### src/rtl/apb_master_pkg.sv
// Shared types and constants for the APB master controller and its address decoder.
// Latency: none (types and constants only).
// Backpressure: not applicable.
package apb_master_pkg;

  typedef enum logic [1:0] {
    IDLE   = 2'd0,
    SETUP  = 2'd1,
    ENABLE = 2'd2,
    ERR    = 2'd3
  } state_t;

  // Only addresses whose top six bits match this prefix map onto a slave.
  localparam logic [5:0] REGION_PREFIX = 6'b100000;

  // Bit positions of the prefix and of the slave-index field in a byte address.
  localparam int PFX_HI = 31;
  localparam int PFX_LO = 26;
  localparam int IDX_HI = 25;
  localparam int IDX_LO = 24;
  localparam int IDX_W  = IDX_HI - IDX_LO + 1;

endpackage

### src/rtl/apb_master_ctrl_if.sv
// Command/response handshake plus APB bus signals of the APB master controller.
// Latency: none (wiring only).
// Backpressure: cmd_valid/cmd_ready handshake; responses and APB are never stalled.
//   master modport: controller side (takes commands, drives APB, returns responses)
//   slave modport : requester/slave side (issues commands, returns Prdata)
interface apb_master_ctrl_if #(
  parameter int WIDTH  = 32,
  parameter int SLAVES = 4
);
  logic              cmd_valid;
  logic              cmd_ready;
  logic              cmd_write;
  logic [WIDTH-1:0]  cmd_addr;
  logic [WIDTH-1:0]  cmd_wdata;
  logic              rsp_valid;
  logic [WIDTH-1:0]  rsp_rdata;
  logic              rsp_err;
  logic [SLAVES-1:0] Pselx;
  logic              Penable;
  logic              Pwrite;
  logic [WIDTH-1:0]  Paddr;
  logic [WIDTH-1:0]  Pwdata;
  logic [WIDTH-1:0]  Prdata;

  modport master (
    input  cmd_valid, cmd_write, cmd_addr, cmd_wdata, Prdata,
    output cmd_ready, rsp_valid, rsp_rdata, rsp_err,
           Pselx, Penable, Pwrite, Paddr, Pwdata
  );

  modport slave (
    output cmd_valid, cmd_write, cmd_addr, cmd_wdata, Prdata,
    input  cmd_ready, rsp_valid, rsp_rdata, rsp_err,
           Pselx, Penable, Pwrite, Paddr, Pwdata
  );
endinterface

### src/rtl/apb_addr_decode.sv
// Maps a byte address to a one-hot slave select, or flags a decode error.
// Latency: purely combinational.
// Backpressure: none.
//   addr : byte address of the pending command
//   sel  : one-hot slave select (all zero on error)
//   err  : address is outside the slave region
module apb_addr_decode
  import apb_master_pkg::*;
#(
  parameter int WIDTH  = 32,
  parameter int SLAVES = 4
) (
  input  logic [WIDTH-1:0]  addr,
  output logic [SLAVES-1:0] sel,
  output logic              err
);

  logic [IDX_W-1:0] idx;

  assign idx = addr[IDX_HI:IDX_LO];

  always_comb begin
    sel = '0;
    err = 1'b1;
    // An index beyond the populated slaves is treated like an unmapped address.
    if (addr[PFX_HI:PFX_LO] == REGION_PREFIX && int'(idx) < SLAVES) begin
      sel[idx] = 1'b1;
      err      = 1'b0;
    end
  end

endmodule

### src/rtl/apb_master_ctrl.sv
// Turns valid/ready commands into zero-wait-state APB transfers and returns one response each.
// Latency: legal command accepted at edge N -> SETUP N+1, ENABLE N+2, rsp N+3; decode error -> rsp N+2.
// Backpressure: cmd_ready is low only during SETUP; responses cannot be stalled.
//   Hclk, Hreset : clock, synchronous active-high reset
//   bus          : command/response handshake and APB signals (master modport)
module apb_master_ctrl
  import apb_master_pkg::*;
#(
  parameter int WIDTH  = 32,
  parameter int SLAVES = 4
) (
  input  logic              Hclk,
  input  logic              Hreset,
  apb_master_ctrl_if.master bus
);

  state_t            state;
  logic [SLAVES-1:0] dec_sel;
  logic              dec_err;
  logic              accept;

  apb_addr_decode #(
    .WIDTH  (WIDTH),
    .SLAVES (SLAVES)
  ) u_addr_decode (
    .addr (bus.cmd_addr),
    .sel  (dec_sel),
    .err  (dec_err)
  );

  // A new command can be taken in ENABLE, which is what makes transfers back-to-back.
  assign bus.cmd_ready = (state != SETUP);
  assign accept        = bus.cmd_valid & bus.cmd_ready;

  always_ff @(posedge Hclk) begin
    if (Hreset) begin
      state         <= IDLE;
      bus.Pselx     <= '0;
      bus.Penable   <= 1'b0;
      bus.Pwrite    <= 1'b0;
      bus.Paddr     <= '0;
      bus.Pwdata    <= '0;
      bus.rsp_valid <= 1'b0;
      bus.rsp_err   <= 1'b0;
      bus.rsp_rdata <= '0;
    end else begin
      bus.rsp_valid <= 1'b0;
      bus.rsp_err   <= 1'b0;
      bus.rsp_rdata <= '0;

      case (state)
        SETUP: begin
          state       <= ENABLE;
          bus.Penable <= 1'b1;
        end

        default: begin
          // Leaving ENABLE or ERR completes the previous command.
          if (state == ENABLE) begin
            bus.rsp_valid <= 1'b1;
            bus.rsp_rdata <= bus.Pwrite ? '0 : bus.Prdata;
          end
          if (state == ERR) begin
            bus.rsp_valid <= 1'b1;
            bus.rsp_err   <= 1'b1;
          end

          bus.Penable <= 1'b0;
          if (!accept) begin
            state     <= IDLE;
            bus.Pselx <= '0;
          end else if (dec_err) begin
            // Paddr/Pwrite/Pwdata keep their last values; nothing goes on the bus.
            state     <= ERR;
            bus.Pselx <= '0;
          end else begin
            state      <= SETUP;
            bus.Pselx  <= dec_sel;
            bus.Pwrite <= bus.cmd_write;
            bus.Paddr  <= bus.cmd_addr;
            bus.Pwdata <= bus.cmd_wdata;
          end
        end
      endcase
    end
  end

endmodule

### src/flat_wrapper.sv
// flat-port wrapper written by rule: the top's interface ports become plain ports
module apb_master_ctrl_flat import apb_master_pkg::*;
#(
  parameter int WIDTH  = 32,
  parameter int SLAVES = 4
)
  (Hclk, Hreset, bus_cmd_valid, bus_cmd_write, bus_cmd_addr, bus_cmd_wdata, bus_Prdata, bus_cmd_ready, bus_rsp_valid, bus_rsp_rdata, bus_rsp_err, bus_Pselx, bus_Penable, bus_Pwrite, bus_Paddr, bus_Pwdata);
  apb_master_ctrl_if #(.WIDTH(WIDTH), .SLAVES(SLAVES)) bus_i ();
  input  logic Hclk;
  input  logic Hreset;
  input wire logic [$bits(bus_i.cmd_valid)-1:0] bus_cmd_valid;
  input wire logic [$bits(bus_i.cmd_write)-1:0] bus_cmd_write;
  input wire logic [$bits(bus_i.cmd_addr)-1:0] bus_cmd_addr;
  input wire logic [$bits(bus_i.cmd_wdata)-1:0] bus_cmd_wdata;
  input wire logic [$bits(bus_i.Prdata)-1:0] bus_Prdata;
  output wire logic [$bits(bus_i.cmd_ready)-1:0] bus_cmd_ready;
  output wire logic [$bits(bus_i.rsp_valid)-1:0] bus_rsp_valid;
  output wire logic [$bits(bus_i.rsp_rdata)-1:0] bus_rsp_rdata;
  output wire logic [$bits(bus_i.rsp_err)-1:0] bus_rsp_err;
  output wire logic [$bits(bus_i.Pselx)-1:0] bus_Pselx;
  output wire logic [$bits(bus_i.Penable)-1:0] bus_Penable;
  output wire logic [$bits(bus_i.Pwrite)-1:0] bus_Pwrite;
  output wire logic [$bits(bus_i.Paddr)-1:0] bus_Paddr;
  output wire logic [$bits(bus_i.Pwdata)-1:0] bus_Pwdata;
  assign bus_i.cmd_valid = bus_cmd_valid;
  assign bus_i.cmd_write = bus_cmd_write;
  assign bus_i.cmd_addr = bus_cmd_addr;
  assign bus_i.cmd_wdata = bus_cmd_wdata;
  assign bus_i.Prdata = bus_Prdata;
  assign bus_cmd_ready = bus_i.cmd_ready;
  assign bus_rsp_valid = bus_i.rsp_valid;
  assign bus_rsp_rdata = bus_i.rsp_rdata;
  assign bus_rsp_err = bus_i.rsp_err;
  assign bus_Pselx = bus_i.Pselx;
  assign bus_Penable = bus_i.Penable;
  assign bus_Pwrite = bus_i.Pwrite;
  assign bus_Paddr = bus_i.Paddr;
  assign bus_Pwdata = bus_i.Pwdata;
  apb_master_ctrl #(.WIDTH(WIDTH), .SLAVES(SLAVES)) u_core (.Hclk(Hclk), .Hreset(Hreset), .bus(bus_i));
endmodule
### config.mk
export PLATFORM = asap7
export DESIGN_NAME = apb_master_ctrl_flat
export DESIGN_NICKNAME = d
export VERILOG_FILES = /design/src/rtl/apb_master_pkg.sv /design/src/rtl/apb_master_ctrl_if.sv /design/src/rtl/apb_addr_decode.sv /design/src/rtl/apb_master_ctrl.sv /design/src/flat_wrapper.sv
export SDC_FILE = /design/constraint.sdc
export NUM_CORES = 1
export LEC_CHECK = 0
export ABC_AREA = 1
export BUFFER_PORTS_ARGS = -buffer_cell BUFx4_ASAP7_75t_R
export CELL_PAD_IN_SITES_DETAIL_PLACEMENT = 1
export CELL_PAD_IN_SITES_GLOBAL_PLACEMENT = 1
export CORE_MARGIN = 2.5
export CORE_UTILIZATION = 42
export CORNER = TC
export CTS_CLUSTER_DIAMETER = 5
export CTS_CLUSTER_SIZE = 8
export DETAILED_ROUTE_END_ITERATION = 6
export GPL_ROUTABILITY_DRIVEN = 0
export PLACE_DENSITY_LB_ADDON = 0.1
export SYNTH_ARGS = -nofsm -noshare
export SYNTH_HDL_FRONTEND = slang
export SYNTH_SLANG_ARGS = --single-unit
### constraint.sdc
# times in ps, capacitances in fF
create_clock -name Hclk -period 501 [get_ports Hclk]
set_input_delay 75.15 -clock Hclk [delete_from_list [all_inputs] [get_ports Hclk]]
set_output_delay 75.15 -clock Hclk [all_outputs]
set_load 1 [all_outputs]
==> results.txt, run 1 <==
Entering global routing, the biggest net connects 61 pins. In this run the standard cell core region covers 158 sq um. The standard-cell row count came out at 46.

The register-to-register setup slack is 113 ps. The die is 17.8 microns tall. The setup clock skew after layout is 4.97 ps. The count of input and output buffers came out at 204.

The number of nets produced by synthesis is 597. The smallest hold slack is 29.5 ps. The first global-routing pass estimated 2790 microns of wire. Counting I/O delays and the setup requirement, the final critical path takes 388 ps. 0 antenna diodes ended up in the layout. In this run the critical register-to-register path is launched from u_core.state[0]. Setup violations remaining at the end of the flow were counted as 0. The count of yosys warnings during synthesis came out at 1. The distinct cell type count of the synthesized netlist came out at 20. For this design, the slowest cell found on the critical path is INVx4_ASAP7_75t_R. The number of remaining DRC errors is 0. The share of post-route cells with drive strength above 1 is 0.391. The final HPWL from detailed placement came out at 1500 microns. The worst setup path is of the flip-flop to flip-flop kind. The number of H-tree levels is 3. The flow ran to the end, and the final reports show no timing, DRC or antenna violations. Counting cells, the worst reg-to-reg path comes to 6. The synthesized flop and latch total is 106. The total setup buffers inserted after CTS came out at 0. The power density over cell area is 5280 nW/um^2. The critical path goes through INVx2, NAND2x2, AND2x4, INVx4, OAI21x1, AOI21x1. The M4 wirelength from detailed routing came out at 265 microns. During I/O placement, the number of pins put on the boundary was 205. The final design instance area without fill came out at 92.2 sq um.

The overall power consumption came out at 487 uW. The total count of max-transition violations in the final report is 0. TritonCTS built the clock tree. The number of nets at the end of the flow is 781. The required time of the critical path came out at 565 ps. In this run the cell area of the synthesized design comes to 68.9 sq um. Data on the critical path arrives at its endpoint at 452 ps.

The layout has 1123 filler cells. The detail-routed net length per standard cell is 2.40 microns. Along the worst path, the maximum fanout reaches 59. The post-cts resize count came out at 0. The number of hold buffers added after cts came out at 0. The sum of overflow across all layers after global routing is 0.

The clock insertion delay at the later pin of the skew report came out at 67 ps. The count of clock tree sinks came out at 106. The transition at the pin with the smallest max-transition slack is 261 ps.

Counting flops with an async set or reset pin after synthesis yields a share of 0. The post-route fraction of the period consumed by the critical path is 0.774. The most critical setup path has its endpoint at u_core.bus.Pwdata[28]. For this run, the share of the core covered by cells in the final layout is 0.582. The final layout contains routed wiring with a total length of 1870 microns. The worst voltage drop across the vdd grid came out at 1780 uV.

The M2 wire length came out at 625 microns. The most used flip-flop cell after synthesis is DFFHQNx1_ASAP7_75t_R. The area of the die came out at 317 sq um. In this run the worst setup path begins at u_core.state[0]. The worst setup path is captured at a flip-flop.

The placed instance area is 89.6 sq um. The worst hold path belongs to the class input port to flip-flop. The mean area per synthesized cell came out at 0.139 sq um. The detail route stage leaves a number of antenna-violating nets equal to 0. The aggregate negative setup slack is 0 ps.

Setup repair after global routing left no endpoint under its margin. Clock-pin slew was measured on the worst setup and hold paths at 32 ps. The cell count after synthesis came out at 497. The endpoint identified for the worst register-to-register timing path is u_core.bus.Pwdata[28]. Clock tree synthesis inserted a total of 9 buffers. The initial utilization of the core area, before any placement, comes to 0.435. The vias per cell came out at 6.12. The critical path's largest stage delay came out at 87 ps.

The die width is 17.8 microns. The count of max-cap constraint violations came out at 0. The routed wire length on M3 came out at 792 microns. The number of global-route vias before repair came out at 4860. The worst setup path is launched from a flip-flop.

The root buffer cell is BUFx4_ASAP7_75t_R. The worst slew slack as a fraction of its limit is 0.184. The overall routing resource usage came out at 0.0712. The violation count after the first detailed-routing iteration is 71. The number of search-and-repair iterations in the first detailed-routing pass came out at 4. The layout-stage area growth over the synthesis result is 33.8%. The static power due to leakage came out at 0.0942 uW. In this run the deepest clock path goes through 2 buffers. The total vias in the final route is 4758. The sequential area share after synthesis came out at 0.449. The final count of hold timing violations is 0. The maximum operating frequency is 2580 MHz.
[metrics by stage]
| step | cells | worst slack, ps |
|---|---|---|
| final | 778 | 113 |
| after global routing | 778 | 93.0 |
| after CTS | 778 | 132 |
| after detailed placement | 762 | 140 |
| after global placement | 762 | 142 |
| after floorplan | 497 | 267 |
[layout by cell type (no fill, tap or decap), types with 3 or more instances in the layout]
cell / count
AND3x1_ASAP7_75t_R: 6
OAI21x1_ASAP7_75t_R: 59
DFFHQNx1_ASAP7_75t_R: 106
BUFx4_ASAP7_75t_R: 213
NAND3x1_ASAP7_75t_R: 62
AOI21x1_ASAP7_75t_R: 62
AND2x2_ASAP7_75t_R: 37
OR3x1_ASAP7_75t_R: 4
INVx1_ASAP7_75t_R: 110
BUFx3_ASAP7_75t_R: 3
NOR2x1_ASAP7_75t_R: 5
[cells in the mapped netlist (2+ instances only)]
cell	instances	area (sq um)
OAI22x1_ASAP7_75t_R	2	0.292
BUFx2_ASAP7_75t_R	20	1.46
NAND3x1_ASAP7_75t_R	62	9.94
NOR2x1_ASAP7_75t_R	5	0.437
AND3x1_ASAP7_75t_R	6	0.525
OR3x1_ASAP7_75t_R	4	0.350
AND2x2_ASAP7_75t_R	37	3.24
OAI21x1_ASAP7_75t_R	59	6.88
NAND2x2_ASAP7_75t_R	2	0.292
BUFx12f_ASAP7_75t_R	3	0.787
DFFHQNx1_ASAP7_75t_R	106	30.9
BUFx3_ASAP7_75t_R	13	1.14
INVx1_ASAP7_75t_R	110	4.81
AOI21x1_ASAP7_75t_R	62	7.23
[power by group]
part / leakage, uW / internal, uW / switching [uW]
combinational: 0.0676 / 28.0 / 29.3
clock: 0.00331 / 85.6 / 89.7
sequential: 0.0233 / 253 / 1.38
total: 0.0942 / 367 / 120
[layer usage]
layer,vias up,global-route usage,share of wire
M2,2433,0.127,0.33
M3,277,0.128,0.42
M1,1912,-,-
M6,0,0,0
M4,134,0.0519,0.14
M7,-,0,0
M5,2,0.0472,0.10
[state kept, by name, indices dropped and copies added, names as in the netlist]
signal                count
u_core.bus.rsp_rdata     32
u_core.bus.Penable        1
u_core.bus.rsp_err        1
u_core.state              2
u_core.bus.Pselx          4
u_core.bus.Pwrite         1
u_core.bus.Pwdata        32
u_core.bus.rsp_valid      1
u_core.bus.Paddr         32
[cell type report]
class,instances,area (sq um),area share
clock inverter,4,0.612,0.00664
sequential,106,30.9,0.335
multi-input combinational,243,29.7,0.322
inverter,112,4.96,0.0538
timing repair buffer,209,21.4,0.232
clock buffer,12,2.00,0.0217
tap,92,2.68,0.0291
[how the worst min path moves through the flow]
stage | from | end | slack (ps) | cells after the start
after global placement | u_core.bus.Pselx[1] | u_core.bus.Pselx[1] | 53 | 1
after detailed placement | u_core.bus.Pselx[1] | u_core.bus.Pselx[1] | 53 | 1
after global routing | bus_Prdata[19] | u_core.bus.rsp_rdata[19] | 23 | 2
after floorplan | u_core.bus.Pselx[0] | u_core.bus.Pselx[0] | 51 | 1
after CTS | bus_Prdata[4] | u_core.bus.rsp_rdata[4] | 26 | 2
final | bus_Prdata[13] | u_core.bus.rsp_rdata[13] | 29 | 2
[cell families after synthesis]
kind of cell,Yosys count,synth area share
simple gates,119,0.220
flops,106,0.449
buf+inv,148,0.121
compound gates,124,0.210
[worst max-delay path, delay by kind of cell, from the launching register on]
kind	cells	cell delay [ps]
flops	1	69
buf+inv	2	104
simple gates	2	96
compound gates	2	58
(Power assumes the default switching activity.)
==> run 2: changes to the inputs <==
--- a/config.mk
+++ b/config.mk
@@ -10,7 +10,7 @@
 export CELL_PAD_IN_SITES_DETAIL_PLACEMENT = 1
 export CELL_PAD_IN_SITES_GLOBAL_PLACEMENT = 1
 export CORE_MARGIN = 2.5
-export CORE_UTILIZATION = 42
+export CORE_UTILIZATION = 35
 export CORNER = TC
 export CTS_CLUSTER_DIAMETER = 5
 export CTS_CLUSTER_SIZE = 8
==> constraint.sdc (replaced) <==
# times in ps, capacitances in fF
create_clock -name Hclk -period 345 [get_ports Hclk]
set_input_delay 51.75 -clock Hclk [delete_from_list [all_inputs] [get_ports Hclk]]
set_output_delay 51.75 -clock Hclk [all_outputs]
set_load 1 [all_outputs]
==> results.txt, run 2 (synthesis results as in run 1) <==
The count of clock tree sinks came out at 106 (unchanged). Walking the worst path, the cells encountered are INVx2, NAND2x2, AND2x4, BUFx10, NAND2x2, AND3x1. The clock buffer count from CTS was 9 (unchanged). The die width was 19.0 microns (+6.9%). The root buffer cell chosen for the clock tree is BUFx4_ASAP7_75t_R.

The maximum number of pins on one net before global-route repair is 63 (+3.3%). The maximum root-to-sink buffer count came out at 2 (unchanged). The number of H-tree levels is 3 (unchanged). Among the stages of the critical path, the cell type that occurs most often is NAND2x2_ASAP7_75t_R. The wire length of the first global-routing pass is 2870 microns (+2.9%). The layout-stage area growth over the synthesis result is 39.2%.

The clock insertion delay at the later pin of the skew report was 68 ps (about the same). The setup path with the least slack is of type flip-flop to flip-flop. The number of search-and-repair iterations in the first detailed-routing pass is 4 (unchanged).

The total setup buffers inserted after CTS is 0 (unchanged). The number of global-route vias before repair came out at 5067 (+4.3%). The residual antenna-violating net count after detailed routing came out at 0 (unchanged).

The count of max-cap constraint violations came to 0 (unchanged). The overall routing resource usage is 0.0640 (-0.00719). The power density over cell area was 7340 nW/um^2 (+39%).

The worst setup path is launched from a flip-flop. The total vias in the final route was 4936 (+3.7%). The violation count after the first detailed-routing iteration was 96 (+35%). The CTS clock-pin slew for the worst setup and hold paths is 35 ps (+3 ps). The transition at the pin with the smallest max-transition slack is 185 ps (-76.6 ps). The routed wire length came out at 1950 microns (+4.4%). The final HPWL from detailed placement was 1530 microns (+2.5%). The number of remaining DRC errors came out at 0 (unchanged). The total count of max-transition violations in the final report came out at 0 (unchanged).

The setup slack of the critical path after layout was 32.4 ps (-80.8 ps). The detail-routed net length per standard cell came to 2.36 microns (-1.7%). The critical path's largest stage delay is 69 ps (-18 ps).

The worst voltage drop across the vdd grid is 2430 uV (+36%). The standard-cell row count was 51 (+11%). The cell with the largest stage delay on the worst path is DFFHQNx1_ASAP7_75t_R. In the layout the commonest cells are 213 x BUFx4_ASAP7_75t_R, 110 x INVx1_ASAP7_75t_R, 106 x DFFHQNx1_ASAP7_75t_R, 62 x NAND3x1_ASAP7_75t_R, 62 x AOI21x1_ASAP7_75t_R.

The arrival time of the worst setup path came to 368 ps (-84 ps). The run finished with clean final reports. The final setup violation count is 0 (unchanged). The setup clock skew after layout is 5.50 ps (+0.528 ps). The overall power consumption was 704 uW (+44%).

The number of buffer and inverter stages on the critical path came to 2 (unchanged). The core footprint is 193 sq um (+22%). The initial core utilization came to 0.358 (-0.0775). The sum of overflow across all layers after global routing came out at 0 (unchanged). The height of the die came out at 19.0 microns (+6.9%). The required time of the critical path was 400 ps (-164 ps). The vias per cell came out at 5.97 (-2.4%). The aggregate negative setup slack came out at 0 ps (unchanged).

The largest registers in the layout are u_core.bus.Paddr: 32 flops, u_core.bus.Pwdata: 32 flops, u_core.bus.rsp_rdata: 32 flops. Setup repair after global routing left no endpoint under its margin. The share of post-route cells with drive strength above 1 was 0.423 (+0.0328). The number of nets at the end of the flow came out at 820 (+5.0%). The static power due to leakage is 0.0975 uW (+3.5%). The maximum fanout encountered on the critical timing path came to 62 (+5.1%). The post-cts resize count came to 0 (unchanged).

The post-placement setup slack came to 72.4 ps (-67.7 ps). The number of primary I/O pins is 205 (unchanged). The maximum operating frequency is 3200 MHz (+24%). Leaving out fill and tap cells, the most frequent cell in the layout is BUFx4_ASAP7_75t_R. The area of the die came to 362 sq um (+14%). The tightest min-delay check is of the input port to flip-flop type. The antenna cell count is 0 (unchanged). The final count of hold timing violations is 0 (unchanged). The post-route fraction of the period consumed by the critical path was 0.906 (+0.132). The worst setup path is captured at a flip-flop.

On the critical path the largest part of the delay comes from simple AND/OR/NAND/NOR gates. The CTS tree is done. The count of input and output buffers is 204 (unchanged). The minimum clock period came out at 313 ps (-75.2 ps).

The worst slew slack as a fraction of its limit came out at 0.423 (+0.239). The smallest hold slack is 7.13 ps (-22.3 ps). The number of fill cells in the layout was 1300 (+16%).
==> run 2: power by group <==
group | switching, uW | total (uW) | leakage, uW | internal [uW]
Clock | 149 | 242 | 0.00292 | 92.9
Sequential | 1.97 | 369 | 0.0233 | 367
Combinational | 45.2 | 92.7 | 0.0713 | 47.5
==> run 2: worst reg2reg max path: stages (launching register included) <==
cell	delay [ps]
DFFHQNx1_ASAP7_75t_R	69
INVx2_ASAP7_75t_R	18
NAND2x2_ASAP7_75t_R	15
AND2x4_ASAP7_75t_R	25
BUFx10_ASAP7_75t_R	32
NAND2x2_ASAP7_75t_R	105
AND3x1_ASAP7_75t_R	36
==> run 2: worst paths after layout <==
path / startpoint / to / slack (ps) / cells after the start
max reg2reg: u_core.state[0] / u_core.bus.Paddr[30] / 32 / 6
min: bus_Prdata[23] / u_core.bus.rsp_rdata[23] / 7 / 2
min reg2reg: u_core.bus.Paddr[31] / u_core.bus.Paddr[31] / 54 / 1
max: u_core.state[0] / u_core.bus.Paddr[30] / 32 / 6
==> run 2: area by class of cell <==
cell class / count / area (sq um) / share of cell area
sequential: 106 / 30.9 / 0.322
inverter: 112 / 4.96 / 0.0517
multi-input combinational: 243 / 29.7 / 0.309
clock buffer: 10 / 1.36 / 0.0141
tap: 102 / 2.97 / 0.0310
timing repair buffer: 248 / 24.6 / 0.256
clock inverter: 6 / 1.50 / 0.0157
==> run 2: timing repair <==
| action | CTS | global route |
|---|---|---|
| hold endpoints to repair | 22 | 9 |
| setup endpoints to repair | 0 | 0 |
| hold buffers | 22 | 9 |
==> run 2: through the flow <==
stage	utilization	area (sq um)	instances
5_1_grt	0.498	95.9	827
2_1_floorplan	-	68.9	497
6_report	0.498	95.9	827
4_1_cts	0.495	95.3	818
3_5_place_dp	0.471	90.8	780
3_3_place_gp	0.471	90.8	780
==> run 2: metal layers <==
metal	routed length [microns]	vias up	GRT usage
M1	-	1990	-
M2	671	2565	0.112
M3	818	255	0.113
M4	263	126	0.0508
M5	198	0	0.0431
M6	0	0	0
M7	0	-	0
